[src/rtl/mem_access_unit_pkg.sv]
// Shared definitions for the load/store sequencer: data width, bytes per word,
// FSM state encoding and the word-alignment helper.
package mem_access_unit_pkg;

  localparam int FULLW = 32;              // data and byte-address width
  localparam int WORD  = 4;               // bytes per word
  localparam int LANEW = $clog2(WORD);    // byte-lane select width

  typedef enum logic [2:0] {
    MAU_IDLE  = 3'd0,
    MAU_READ  = 3'd1,
    MAU_RDATA = 3'd2,
    MAU_WRITE = 3'd3,
    MAU_RESP  = 3'd4
  } mau_state_e;

  // A word access whose low address bits are not zero is misaligned.
  function automatic logic is_misaligned(input logic byte_acc, input logic [LANEW-1:0] lane);
    return ~byte_acc & (lane != 2'b00);
  endfunction

endpackage

[src/rtl/mem_access_unit_byte_lane.sv]
// Combinational byte-lane helper: extracts one little-endian byte from a word
// (zero- or sign-filled) and merges a byte into a word. Used both by the load
// return path and by the read-modify-write of byte stores.
module mem_access_unit_byte_lane
  import mem_access_unit_pkg::*;
(
  input  logic [FULLW-1:0] word,
  input  logic [LANEW-1:0] lane,
  input  logic             sext,
  input  logic [7:0]       lane_byte,
  output logic [FULLW-1:0] extracted,
  output logic [FULLW-1:0] merged
);

  logic [7:0] sel;

  // Pick the addressed byte and widen it to a full word.
  always_comb begin
    sel = 8'h00;
    case (lane)
      2'd0:    sel = word[7:0];
      2'd1:    sel = word[15:8];
      2'd2:    sel = word[23:16];
      2'd3:    sel = word[31:24];
      default: sel = 8'h00;
    endcase
    extracted = {{(FULLW-8){sext & sel[7]}}, sel};
  end

  // Replace the addressed byte, keeping the other three lanes intact.
  always_comb begin
    merged = word;
    case (lane)
      2'd0:    merged[7:0]   = lane_byte;
      2'd1:    merged[15:8]  = lane_byte;
      2'd2:    merged[23:16] = lane_byte;
      2'd3:    merged[31:24] = lane_byte;
      default: merged        = word;
    endcase
  end

endmodule

[src/rtl/mem_access_unit.sv]
// Load/store sequencer between the pipeline memory stage and a word-wide RAM
// with 1-cycle registered read. Handles word and byte loads/stores; byte
// stores are done as read-modify-write.
// Optional feature macro: MAU_ALIGN_CHECK_EN -- when defined, misaligned word
// accesses are answered immediately with rsp_fault=1 and never touch the RAM.
module mem_access_unit
  import mem_access_unit_pkg::*;
#(
  parameter int ADDR_WIDTH    = 8,
  parameter int SIGN_EXT_BYTE = 0
) (
  input  logic             clk,
  input  logic             rst,
  input  logic             req_valid,
  output logic             req_ready,
  input  logic             req_we,
  input  logic             req_byte,
  input  logic [FULLW-1:0] req_addr,
  input  logic [FULLW-1:0] req_wdata,
  output logic             rsp_valid,
  output logic [FULLW-1:0] rsp_rdata,
  output logic             rsp_fault,
  output logic [FULLW-1:0] ram_ra,
  output logic [FULLW-1:0] ram_wa,
  output logic [FULLW-1:0] ram_wd,
  output logic             ram_we,
  input  logic [FULLW-1:0] ram_out
);

  // Highest byte-address bit that forms the RAM word index.
  localparam int  WHI  = ADDR_WIDTH + 1;
  localparam logic SEXT = (SIGN_EXT_BYTE != 32'sd0);

  mau_state_e       state, next_state;
  logic             accept;
  logic             misalign;
  logic [FULLW-1:0] addr_q, wd_q;
  logic             we_q, byte_q;
  logic [FULLW-1:0] ram_addr;
  logic [FULLW-1:0] lane_extract, lane_merge;

`ifdef MAU_ALIGN_CHECK_EN
  assign misalign = is_misaligned(req_byte, req_addr[1:0]);
`else
  assign misalign = 1'b0;
`endif

  // Upper bits pass through untouched; the RAM decodes the word index itself.
  assign ram_addr = {addr_q[FULLW-1:WHI+1], addr_q[WHI:2], addr_q[1:0]};
  assign ram_ra   = ram_addr;
  assign ram_wa   = ram_addr;
  assign ram_wd   = wd_q;

  mem_access_unit_byte_lane u_byte_lane (
    .word      (ram_out),
    .lane      (addr_q[1:0]),
    .sext      (SEXT),
    .lane_byte (wd_q[7:0]),
    .extracted (lane_extract),
    .merged    (lane_merge)
  );

  // State register.
  always_ff @(posedge clk) begin
    if (rst) begin
      state <= MAU_IDLE;
    end else begin
      state <= next_state;
    end
  end

  // Next-state, handshake and RAM write strobe; rst blocks both accept and write.
  always_comb begin
    next_state = state;
    req_ready  = 1'b0;
    accept     = 1'b0;
    ram_we     = 1'b0;
    case (state)
      MAU_IDLE: begin
        req_ready = ~rst;
        if (req_valid & ~rst) begin
          accept = 1'b1;
          if (misalign) begin
            next_state = MAU_RESP;
          end else if (req_we & ~req_byte) begin
            next_state = MAU_WRITE;
          end else begin
            next_state = MAU_READ;
          end
        end else begin
          next_state = MAU_IDLE;
        end
      end
      MAU_READ:  next_state = MAU_RDATA;
      MAU_RDATA: begin
        if (we_q) begin
          next_state = MAU_WRITE;
        end else begin
          next_state = MAU_RESP;
        end
      end
      MAU_WRITE: begin
        ram_we     = ~rst;
        next_state = MAU_RESP;
      end
      MAU_RESP:  next_state = MAU_IDLE;
      default:   next_state = MAU_IDLE;
    endcase
  end

  // Request latches, byte-store merge and registered response.
  always_ff @(posedge clk) begin
    if (rst) begin
      addr_q    <= 32'h0;
      wd_q      <= 32'h0;
      we_q      <= 1'b0;
      byte_q    <= 1'b0;
      rsp_valid <= 1'b0;
      rsp_rdata <= 32'h0;
    end else begin
      rsp_valid <= (next_state == MAU_RESP);
      if (accept) begin
        addr_q    <= req_addr;
        wd_q      <= req_wdata;
        we_q      <= req_we;
        byte_q    <= req_byte;
        rsp_rdata <= 32'h0;
      end else if (state == MAU_RDATA) begin
        if (we_q) begin
          wd_q <= lane_merge;
        end else begin
          rsp_rdata <= byte_q ? lane_extract : ram_out;
        end
      end
    end
  end

`ifdef MAU_ALIGN_CHECK_EN
  // Fault flag is captured at accept and held through the response.
  always_ff @(posedge clk) begin
    if (rst) begin
      rsp_fault <= 1'b0;
    end else if (accept) begin
      rsp_fault <= misalign;
    end
  end
`else
  assign rsp_fault = 1'b0;
`endif

endmodule

[config.mk]
export PLATFORM = asap7
export DESIGN_NAME = mem_access_unit
export DESIGN_NICKNAME = d
export VERILOG_FILES = /design/src/rtl/mem_access_unit_pkg.sv /design/src/rtl/mem_access_unit_byte_lane.sv /design/src/rtl/mem_access_unit.sv
export SDC_FILE = /design/constraint.sdc
export NUM_CORES = 1
export LEC_CHECK = 0
export BUFFER_PORTS_ARGS = -buffer_cell BUFx2_ASAP7_75t_R
export CAP_MARGIN = 20
export CELL_PAD_IN_SITES_DETAIL_PLACEMENT = 0
export CELL_PAD_IN_SITES_GLOBAL_PLACEMENT = 1
export CORE_MARGIN = 1.5
export CORE_UTILIZATION = 38
export CORNER = BC
export CTS_CLUSTER_DIAMETER = 8
export DETAILED_ROUTE_END_ITERATION = 8
export GPL_TIMING_DRIVEN = 0
export PLACE_DENSITY_LB_ADDON = 0.1
export SETUP_SLACK_MARGIN = 50.0
export SKIP_LAST_GASP = 1
export SLEW_MARGIN = 20
export SYNTH_ARGS = -nofsm -noshare
export SYNTH_HDL_FRONTEND = slang
export SYNTH_SLANG_ARGS = --single-unit
[constraint.sdc]
# times in ps, capacitances in fF
create_clock -name clk -period 230 [get_ports clk]
set_input_delay 46 -clock clk [delete_from_list [all_inputs] [get_ports clk]]
set_output_delay 46 -clock clk [all_outputs]
set_load 2 [all_outputs]
==> metrics, run 1 <==
status finished clean; post-route insts no fill 1058; vias in the first global route 6626; Total Die Area 299 sq um; FMAX 4.83 GHz; clock network power share 0.271; dpl hpwl 1910 um; xor/xnor cell area share of the yosys netlist 0; PwrDens 16300 nW/um^2; minimum clock period 207 ps; largest family of logic cells by synthesized area simple AND/OR/NAND/NOR gates; CTS tree built; Total GRT Usage 0.0943; Syn Nets 763; Final Net Count 1051; share of post-route cells with drive strength above 1 0.656; Comb pwr share 0.311; largest net degree at the start of global routing 17; Cells after Synth 662; Distinct cells, synth 27; Rows 52; # port buffers 231; adder-cell share of the synthesized area 0; die width 17.3 um; top post-synthesis cells by area DFFHQNx1 38%, OA21x2 7.8%, BUFx2 7.0%, OR2x2 6.4%, INVx1 5.6%; CORE AREA 200 sq um; maximum VDD drop 6.37 mV; clock sink count 101; M2 WL 915 um; Worst-Margin Slew 43.5 ps; post-synth top area share 0.380; final WL 2450 um; FFs w/ async S/R, synth 0; GRT Residual Overflow 0; clock root cell BUFx4; critical path class reg2reg; Psw 514 uW; register share of total power 0.418; maximum clock path buffer count 2; Leak 83.7 nW; Final Cycle Share 0.900; Yosys top cell by area DFFHQNx1; ant diodes 0; FILL cells 1162; simple-gate share of the synthesized area 0.262; Placed Cells incl. Taps 997; WP data arrival 258 ps; Initial DRT Pass Iterations 4; MaxCap Viol Count 0; CTS clk-pin slew, worst paths 23 ps; Area Overhead vs Synth 42.2%; DRC viols 0; Sw Share 0.287; Wirelength per Cell 2.32 um; Primary FF master, synth DFFHQNx1; synthesized area 77.5 sq um; Hold Fails Final Rpt 0; final slew viol count 0; P_int 1.28 mW; DRT antenna net count 0; Final setup viols 0; Vias/cell 6.62; routed wl M4 311 um; crit path max fanout 8; Required @ worst endpoint 281 ps; Iteration-0 DRC Markers 113; top cells by count, synth 101 x DFFHQNx1, 100 x INVx1, 74 x BUFx2, 59 x OA21x2, 57 x OR2x2; via count 7006; sequential area share after synthesis 0.380; first-pass GRT wire length 3550 um; wire length on M3 1080 um; area fraction in compound gates after synthesis 0.215; Rel. slew slack 0.864; RePlAce Congestion 0.600; CP Launch Type register; setup_tns 0 ps; RSZ-0062 raised after global routing yes; Fin Clk Skew 4.44 ps; Hold Buf Count CTS 0; CTS buffer count 9; nature of the critical path endpoint register; syn avg cell area 0.117 sq um; CTS H-Tree Depth 3; worst-skew pair later-pin latency 51 ps; worst min-delay path category in2reg; design area 110 sq um; post-synthesis register bit count 101; final core occ 0.551; Area after DPL 97.4 sq um; Die Height 17.3 um; Ports 233; cell with the most instances after synthesis DFFHQNx1; YS warnings 1; Starting Density 0.387
[placed cells by master, fill, tap and decap left out, types with 31 or more instances in the layout]
cell / netlist / final
OA211x2: 33 / 33
OA21x2: 59 / 59
AND3x1: 45 / 44
DFFHQNx1: 101 / 101
BUFx6f: 4 / 40
BUFx2: 74 / 245
INVx1: 100 / 68
OR3x1: 41 / 40
INVx2: 3 / 31
OR2x2: 57 / 57
BUFx3: 5 / 68
[routing by layer]
layer / part of all wire / GRT usage / vias to the layer above
M7: 0 / 0 / -
M6: 0 / 0 / 0
M5: 0.056 / 0.0380 / 0
M4: 0.13 / 0.0571 / 123
M3: 0.44 / 0.174 / 469
M2: 0.37 / 0.195 / 3664
M1: - / - / 2750
[flip-flops by register name (all words and copies together), names as in the netlist]
name and flops:
ram_ra 32, we_q 1, byte_q 1, rsp_rdata 32
state 3, ram_wd 32
[what timing repair did]
item / in CTS / in global routing
cloned: 6 / 7
endpoints found under the setup margin: 78 / 141
setup buffers: 23 / 10
pin swaps: 7 / 29
resized for setup: 91 / 132
[final cells by class]
class,instances,area (sq um),area share
Buffer,84,8.81,0.0799
Clock buffer,13,2.06,0.0186
Clock inverter,2,0.219,0.00198
Inverter,103,5.19,0.0471
Multi-Input combinational cell,373,38.9,0.353
Sequential cell,101,29.5,0.267
Tap cell,104,3.03,0.0275
Tie cell,1,0.0437,0.000397
Timing Repair Buffer,277,22.5,0.204
[worst max-delay path: stages, from the launching register on]
cell	delay, ps
DFFHQNx1	43
BUFx3	17
BUFx6f	12
BUFx6f	13
INVx4	5
OR4x2	47
BUFx3	21
BUFx6f	14
AND2x4	14
OA21x2	16
[per-stage QoR]
| step | hold WS (ps) | total power [mW] | setup WS, ps |
|---|---|---|---|
| final | 9.25 | 1.79 | 23.0 |
| after global routing | 6.59 | 1.84 | 18.1 |
| after CTS | 7.44 | 1.75 | 24.1 |
| after detailed placement | 43.6 | 1.24 | 19.5 |
| after global placement | 43.3 | 1.23 | 20.3 |
| after floorplan | 44.9 | 1.08 | 53.4 |
[cell families after synthesis]
| logic type | count (synthesis) |
|---|---|
| simple gates | 226 |
| buf+inv | 187 |
| compound gates | 147 |
| flops | 101 |
| other cells | 1 |
[worst paths after layout]
path / startpoint / to / slack [ps] / cells after the start
worst min-delay path: req_we / we_q / 9 / 2
worst max register to register: state[0] / rsp_rdata[13] / 23 / 9
worst max-delay path: state[0] / rsp_rdata[13] / 23 / 9
worst min register to register: ram_wd[10] / ram_wd[10] / 44 / 2
[power by group through the flow]
stage               logic, mW  clock network, mW  registers, mW
global route            0.581              0.505          0.752
finish                  0.557              0.485          0.750
floorplan               0.310                  0          0.770
global placement        0.462                  0          0.772
detailed placement      0.464                  0          0.772
CTS                     0.517              0.490          0.746
No activity file was read; power rests on OpenSTA's default activity.
==> run 2: changes to the inputs <==
--- a/config.mk
+++ b/config.mk
@@ -6,11 +6,11 @@
 export NUM_CORES = 1
 export LEC_CHECK = 0
 export BUFFER_PORTS_ARGS = -buffer_cell BUFx2_ASAP7_75t_R
-export CAP_MARGIN = 20
+export CAP_MARGIN = 25
 export CELL_PAD_IN_SITES_DETAIL_PLACEMENT = 0
 export CELL_PAD_IN_SITES_GLOBAL_PLACEMENT = 1
 export CORE_MARGIN = 1.5
-export CORE_UTILIZATION = 38
+export CORE_UTILIZATION = 39
 export CORNER = BC
 export CTS_CLUSTER_DIAMETER = 8
 export DETAILED_ROUTE_END_ITERATION = 8
@@ -21,4 +21,6 @@
 export SLEW_MARGIN = 20
 export SYNTH_ARGS = -nofsm -noshare
 export SYNTH_HDL_FRONTEND = slang
+export SYNTH_HIERARCHICAL = 1
+export SYNTH_MINIMUM_KEEP_SIZE = 0
 export SYNTH_SLANG_ARGS = --single-unit
==> run 2 against run 1 <==
Effect of this change: wire length grew 10%; design area grew 17%; critical endpoint is now req_ready; worst hold slack lost 3.4 ps; non-clock buffer count grew 37; cell count grew 14%; synthesized cell count grew 20%; power grew 30%; via count grew 12%.
==> metrics, run 2 <==
RSZ-0062 raised after global routing yes; die width 18.4 um; dpl hpwl 2070 um; Fin Clk Skew 4.54 ps; GRT Residual Overflow 0; Cells after Synth 792; maximum clock path buffer count 2; Distinct cells, synth 31; top cells by count, synth 150 x INVx1, 101 x DFFHQNx1, 89 x BUFx2, 84 x AO21x1, 78 x OA211x2; critical path class in2out; worst-skew pair later-pin latency 52 ps; nature of the critical path endpoint primary output; M2 WL 1070 um; CORE AREA 232 sq um; Hold Buf Count CTS 0; Starting Density 0.397; Final Net Count 1188; Ports 233; share of post-route cells with drive strength above 1 0.630; # port buffers 230; MaxCap Viol Count 0; Leak 88.8 nW; ant diodes 0; Required @ worst endpoint 184 ps; WP data arrival 159 ps; vias in the first global route 7260; syn avg cell area 0.116 sq um; status finished clean; largest net degree at the start of global routing 25; CP Launch Type input port; FFs w/ async S/R, synth 0; setup_tns 0 ps; DRC viols 0; CTS tree built; wire length on M3 1190 um; Area Overhead vs Synth 40.2%; minimum clock period 205 ps; Vias/cell 6.54; sequential area share after synthesis 0.320; final WL 2700 um; Hold Fails Final Rpt 0; Total GRT Usage 0.0933; Worst-Margin Slew 65.1 ps; worst min-delay path category in2reg; Iteration-0 DRC Markers 184; CTS H-Tree Depth 3; via count 7866; DRT antenna net count 0; post-synthesis register bit count 101; commonest cells after routing, fill and taps aside 249 x BUFx2, 114 x INVx1, 101 x DFFHQNx1; CTS clk-pin slew, worst paths 25 ps; most common cell after layout, fill and taps aside BUFx2; clock root cell BUFx4; Total Die Area 337 sq um; Rows 56; clock sink count 101; PwrDens 18100 nW/um^2; RePlAce Congestion 0.561; CTS buffer count 9; Initial DRT Pass Iterations 4; final core occ 0.556; top post-synthesis cells by area DFFHQNx1 32%, OA211x2 9.9%, AO21x1 8.0%, INVx1 7.1%, BUFx2 7.0%; cell with the most instances after synthesis INVx1; Wirelength per Cell 2.25 um; maximum VDD drop 5.40 mV; Primary FF master, synth DFFHQNx1; Final setup viols 0; Final Cycle Share 0.893; Die Height 18.4 um; synthesized area 92.0 sq um; YS warnings 33; first-pass GRT wire length 4010 um; final slew viol count 0; FMAX 4.87 GHz; routed wl M4 272 um; Yosys top cell by area DFFHQNx1; crit path max fanout 10; Rel. slew slack 0.797; post-synth top area share 0.320
==> run 2: critical path, stage by stage <==
cell and delay (ps):
BUFx3 18, INVx2 17, BUFx4f 23, BUFx3 22, AND2x4 18, BUFx6f 12
==> run 2: timing repair <==
item / in CTS / in global routing
setup buffers: 17 / 20
pin swaps: 34 / 44
cloned: 13 / 3
setup endpoints to repair: 76 / 137
resized for setup: 95 / 152
==> run 2: logic make-up (layout without fill, tap and decap cells) <==
family,after synthesis,after routing,share of synthesized area
buf+inv,269,566,0.186
compound gates,249,249,0.315
simple gates,172,173,0.179
flops,101,101,0.320
other cells,1,2,0.000475
==> run 2: worst paths after layout <==
| path | startpoint | endpoint | slack, ps | cells after the start |
|---|---|---|---|---|
| setup / recovery | rst | req_ready | 25 | 6 |
| setup reg to reg | state[2] | ram_wd[22] | 29 | 9 |
| hold / removal | req_addr[16] | ram_ra[16] | 6 | 2 |
| hold reg to reg | ram_wd[30] | ram_wd[30] | 42 | 1 |
==> run 2: power by group <==
| group | switching, mW | leakage (nW) | internal, mW |
|---|---|---|---|
| clock | 0.249 | 2.29 | 0.278 |
| combinational | 0.456 | 70.2 | 0.554 |
| sequential | 0.0416 | 16.4 | 0.755 |
| total | 0.747 | 88.8 | 1.59 |
==> run 2: area by class of cell <==
cell class / instances / area [sq um]
Fill cell: 1333 / 103
Tie cell: 2 / 0.0875
Sequential cell: 101 / 29.5
Timing Repair Buffer: 282 / 25.2
Clock buffer: 12 / 2.23
Buffer: 116 / 12.5
Multi-Input combinational cell: 422 / 48.3
Clock inverter: 3 / 0.714
Inverter: 153 / 7.32
Tap cell: 112 / 3.27
==> run 2: per-stage QoR <==
step	power [mW]	setup WS [ps]	hold WS (ps)	cell area, sq um	cells
after floorplan	1.43	40.2	39.1	92.3	793
after detailed placement	1.64	22.1	40.1	112	1135
after CTS	2.24	24.7	4.83	122	1180
final	2.33	24.7	5.85	129	1203
after global placement	1.65	23.0	40.5	112	1135
after global routing	2.41	20.4	1.76	129	1203
==> run 2: layer usage <==
metal  vias to the layer above  track usage
M6                           0            0
M5                           2       0.0385
M7                           -            0
M4                         148       0.0402
M3                         448        0.168
M2                        4134        0.213
M1                        3134            -
==> run 3: changes to the inputs <==
--- a/config.mk
+++ b/config.mk
@@ -5,7 +5,7 @@
 export SDC_FILE = /design/constraint.sdc
 export NUM_CORES = 1
 export LEC_CHECK = 0
-export BUFFER_PORTS_ARGS = -buffer_cell BUFx2_ASAP7_75t_R
+export BUFFER_PORTS_ARGS = -buffer_cell BUFx4_ASAP7_75t_R
 export CAP_MARGIN = 25
 export CELL_PAD_IN_SITES_DETAIL_PLACEMENT = 0
 export CELL_PAD_IN_SITES_GLOBAL_PLACEMENT = 1
==> run 3 against run 2 <==
Effect of this change: via count is 0.38% higher; power shrank 0.12%; flip-flop and latch count did not move; critical endpoint is now ram_we; clock skew is 0.36 ps higher; sequential share of layout area shrank 1.2 points; worst setup slack improved by 3.5 ps; sequential power barely moved.
==> metrics, run 3 (same netlist as run 2, synthesis figures left out) <==
RePlAce Congestion 0.559; Rows 56; CP Launch Type register; FMAX 4.96 GHz; die width 18.4 um; FF/Latch Area 29.5 sq um; CORE AREA 232 sq um; most common cell after layout, fill and taps aside BUFx4; Worst-Margin Slew 63.9 ps; clock root cell BUFx4; WP data arrival 156 ps; Final Cycle Share 0.877; maximum clock path buffer count 2; Total Die Area 337 sq um; CTS tree built; via count 7896; Worst Path Buf+Inv 2; Final Net Count 1205; commonest cells after routing, fill and taps aside 205 x BUFx4, 111 x INVx1, 101 x DFFHQNx1; DRC viols 0; CTS buffer count 9; share of post-route cells with drive strength above 1 0.629; Slowest-stage cell, CP DFFHQNx1; status finished clean; area occupied by multi-input gates 47.6 sq um; Fin Clk Skew 4.89 ps; Area after DPL 119 sq um; Leak 97.9 nW; final WL 2730 um; Rel. slew slack 0.800; post-route insts no fill 1221; setup_tns 0 ps; max incr delay on CP 41 ps; Total GRT Usage 0.0942; FILL cells 1316; Placed Cells incl. Taps 1135; largest net degree at the start of global routing 25; Area Overhead vs Synth 48.1%; routed wl M4 279 um; M2 WL 1090 um; wire length on M3 1180 um; crit path max fanout 3; maximum VDD drop 5.41 mV; GRT Residual Overflow 0; clock sink count 101; CTS clk-pin slew, worst paths 23 ps; Ports 233; nature of the critical path endpoint primary output; critical path cell sequence BUFx6f > OR3x1 > NOR2x1 > BUFx4f; Top delay family on crit path flip-flops; RSZ-0062 raised after global routing yes; ant diodes 0; design area 136 sq um; vias in the first global route 7361; worst-skew pair later-pin latency 52 ps; CTS H-Tree Depth 3; Die Height 18.4 um; MaxCap Viol Count 0; Starting Density 0.397; critical path class reg2out; Initial DRT Pass Iterations 4; first-pass GRT wire length 4050 um; dpl hpwl 2090 um; Vias/cell 6.47; # port buffers 230; DRT antenna net count 0; final slew viol count 0; Hold Buf Count CTS 0; Required @ worst endpoint 184 ps; Hold Fails Final Rpt 0; minimum clock period 202 ps; Iteration-0 DRC Markers 161; Final setup viols 0; Wirelength per Cell 2.23 um; worst min-delay path category in2reg; PwrDens 17100 nW/um^2
==> run 3: changes by cell type in the layout (fill, tap and decap cells not counted), moves of 2 or more <==
cell	previous run	this run
BUFx2	249	38
BUFx4	9	205
BUFx4f	4	30
BUFx6f	42	57
NAND2x1	26	38
NAND2x2	55	43
BUFx3	81	75
INVx2	36	40
INVx1	114	111
BUFx12f	22	20
BUFx24	3	1
INVx5	0	2
==> run 3: path summary, 6_finish.rpt <==
| kind | startpoint | cells after the start | slack, ps | end |
|---|---|---|---|---|
| setup / recovery | state[1] | 4 | 28 | ram_we |
| hold reg to reg | ram_wd[30] | 1 | 42 | ram_wd[30] |
| setup reg to reg | state[1] | 9 | 31 | ram_wd[26] |
| hold / removal | rst | 2 | 10 | ram_wd[31] |
==> run 3: timing repair <==
item	4_1_cts	5_1_grt
setup endpoints to repair	116	128
setup buffers	31	21
cloned	11	7
gates resized for setup	187	88
pin swaps	20	10
==> run 3: area by class of cell <==
class / count / share of cell area
plain buffers: 116 / 0.0975
clock buffers: 10 / 0.00995
clock inverters: 6 / 0.00599
inverters: 153 / 0.0538
multi-input cells: 421 / 0.349
flip-flops and latches: 101 / 0.216
well taps: 112 / 0.0240
tie cells: 2 / 0.000642
repair buffers: 300 / 0.243
==> run 3: stage by stage <==
stage | utilization | power (mW) | hold slack (ps) | setup WS (ps)
after floorplan | - | 1.43 | 39.1 | 40.2
after detailed placement | 0.513 | 1.73 | 40.6 | 20.0
after global placement | 0.513 | 1.73 | 40.6 | 19.8
after global routing | 0.588 | 2.40 | 7.30 | 22.0
final | 0.588 | 2.33 | 9.72 | 28.2
after CTS | 0.563 | 2.27 | 7.65 | 26.8
==> run 3: power by group <==
| group | internal, mW | total (mW) | switching, mW |
|---|---|---|---|
| registers | 0.755 | 0.798 | 0.0428 |
| logic | 0.642 | 1.10 | 0.459 |
| clock network | 0.174 | 0.432 | 0.258 |
| total | 1.57 | 2.33 | 0.760 |
==> run 3: layer usage <==
| metal | track usage | part of all wire | vias to the layer above |
|---|---|---|---|
| M5 | 0.0448 | 0.067 | 4 |
| M7 | 0 | 0 | - |
| M4 | 0.0416 | 0.10 | 164 |
| M3 | 0.169 | 0.43 | 493 |
| M6 | 0 | 0 | 0 |
| M2 | 0.210 | 0.40 | 4069 |
| M1 | - | - | 3166 |
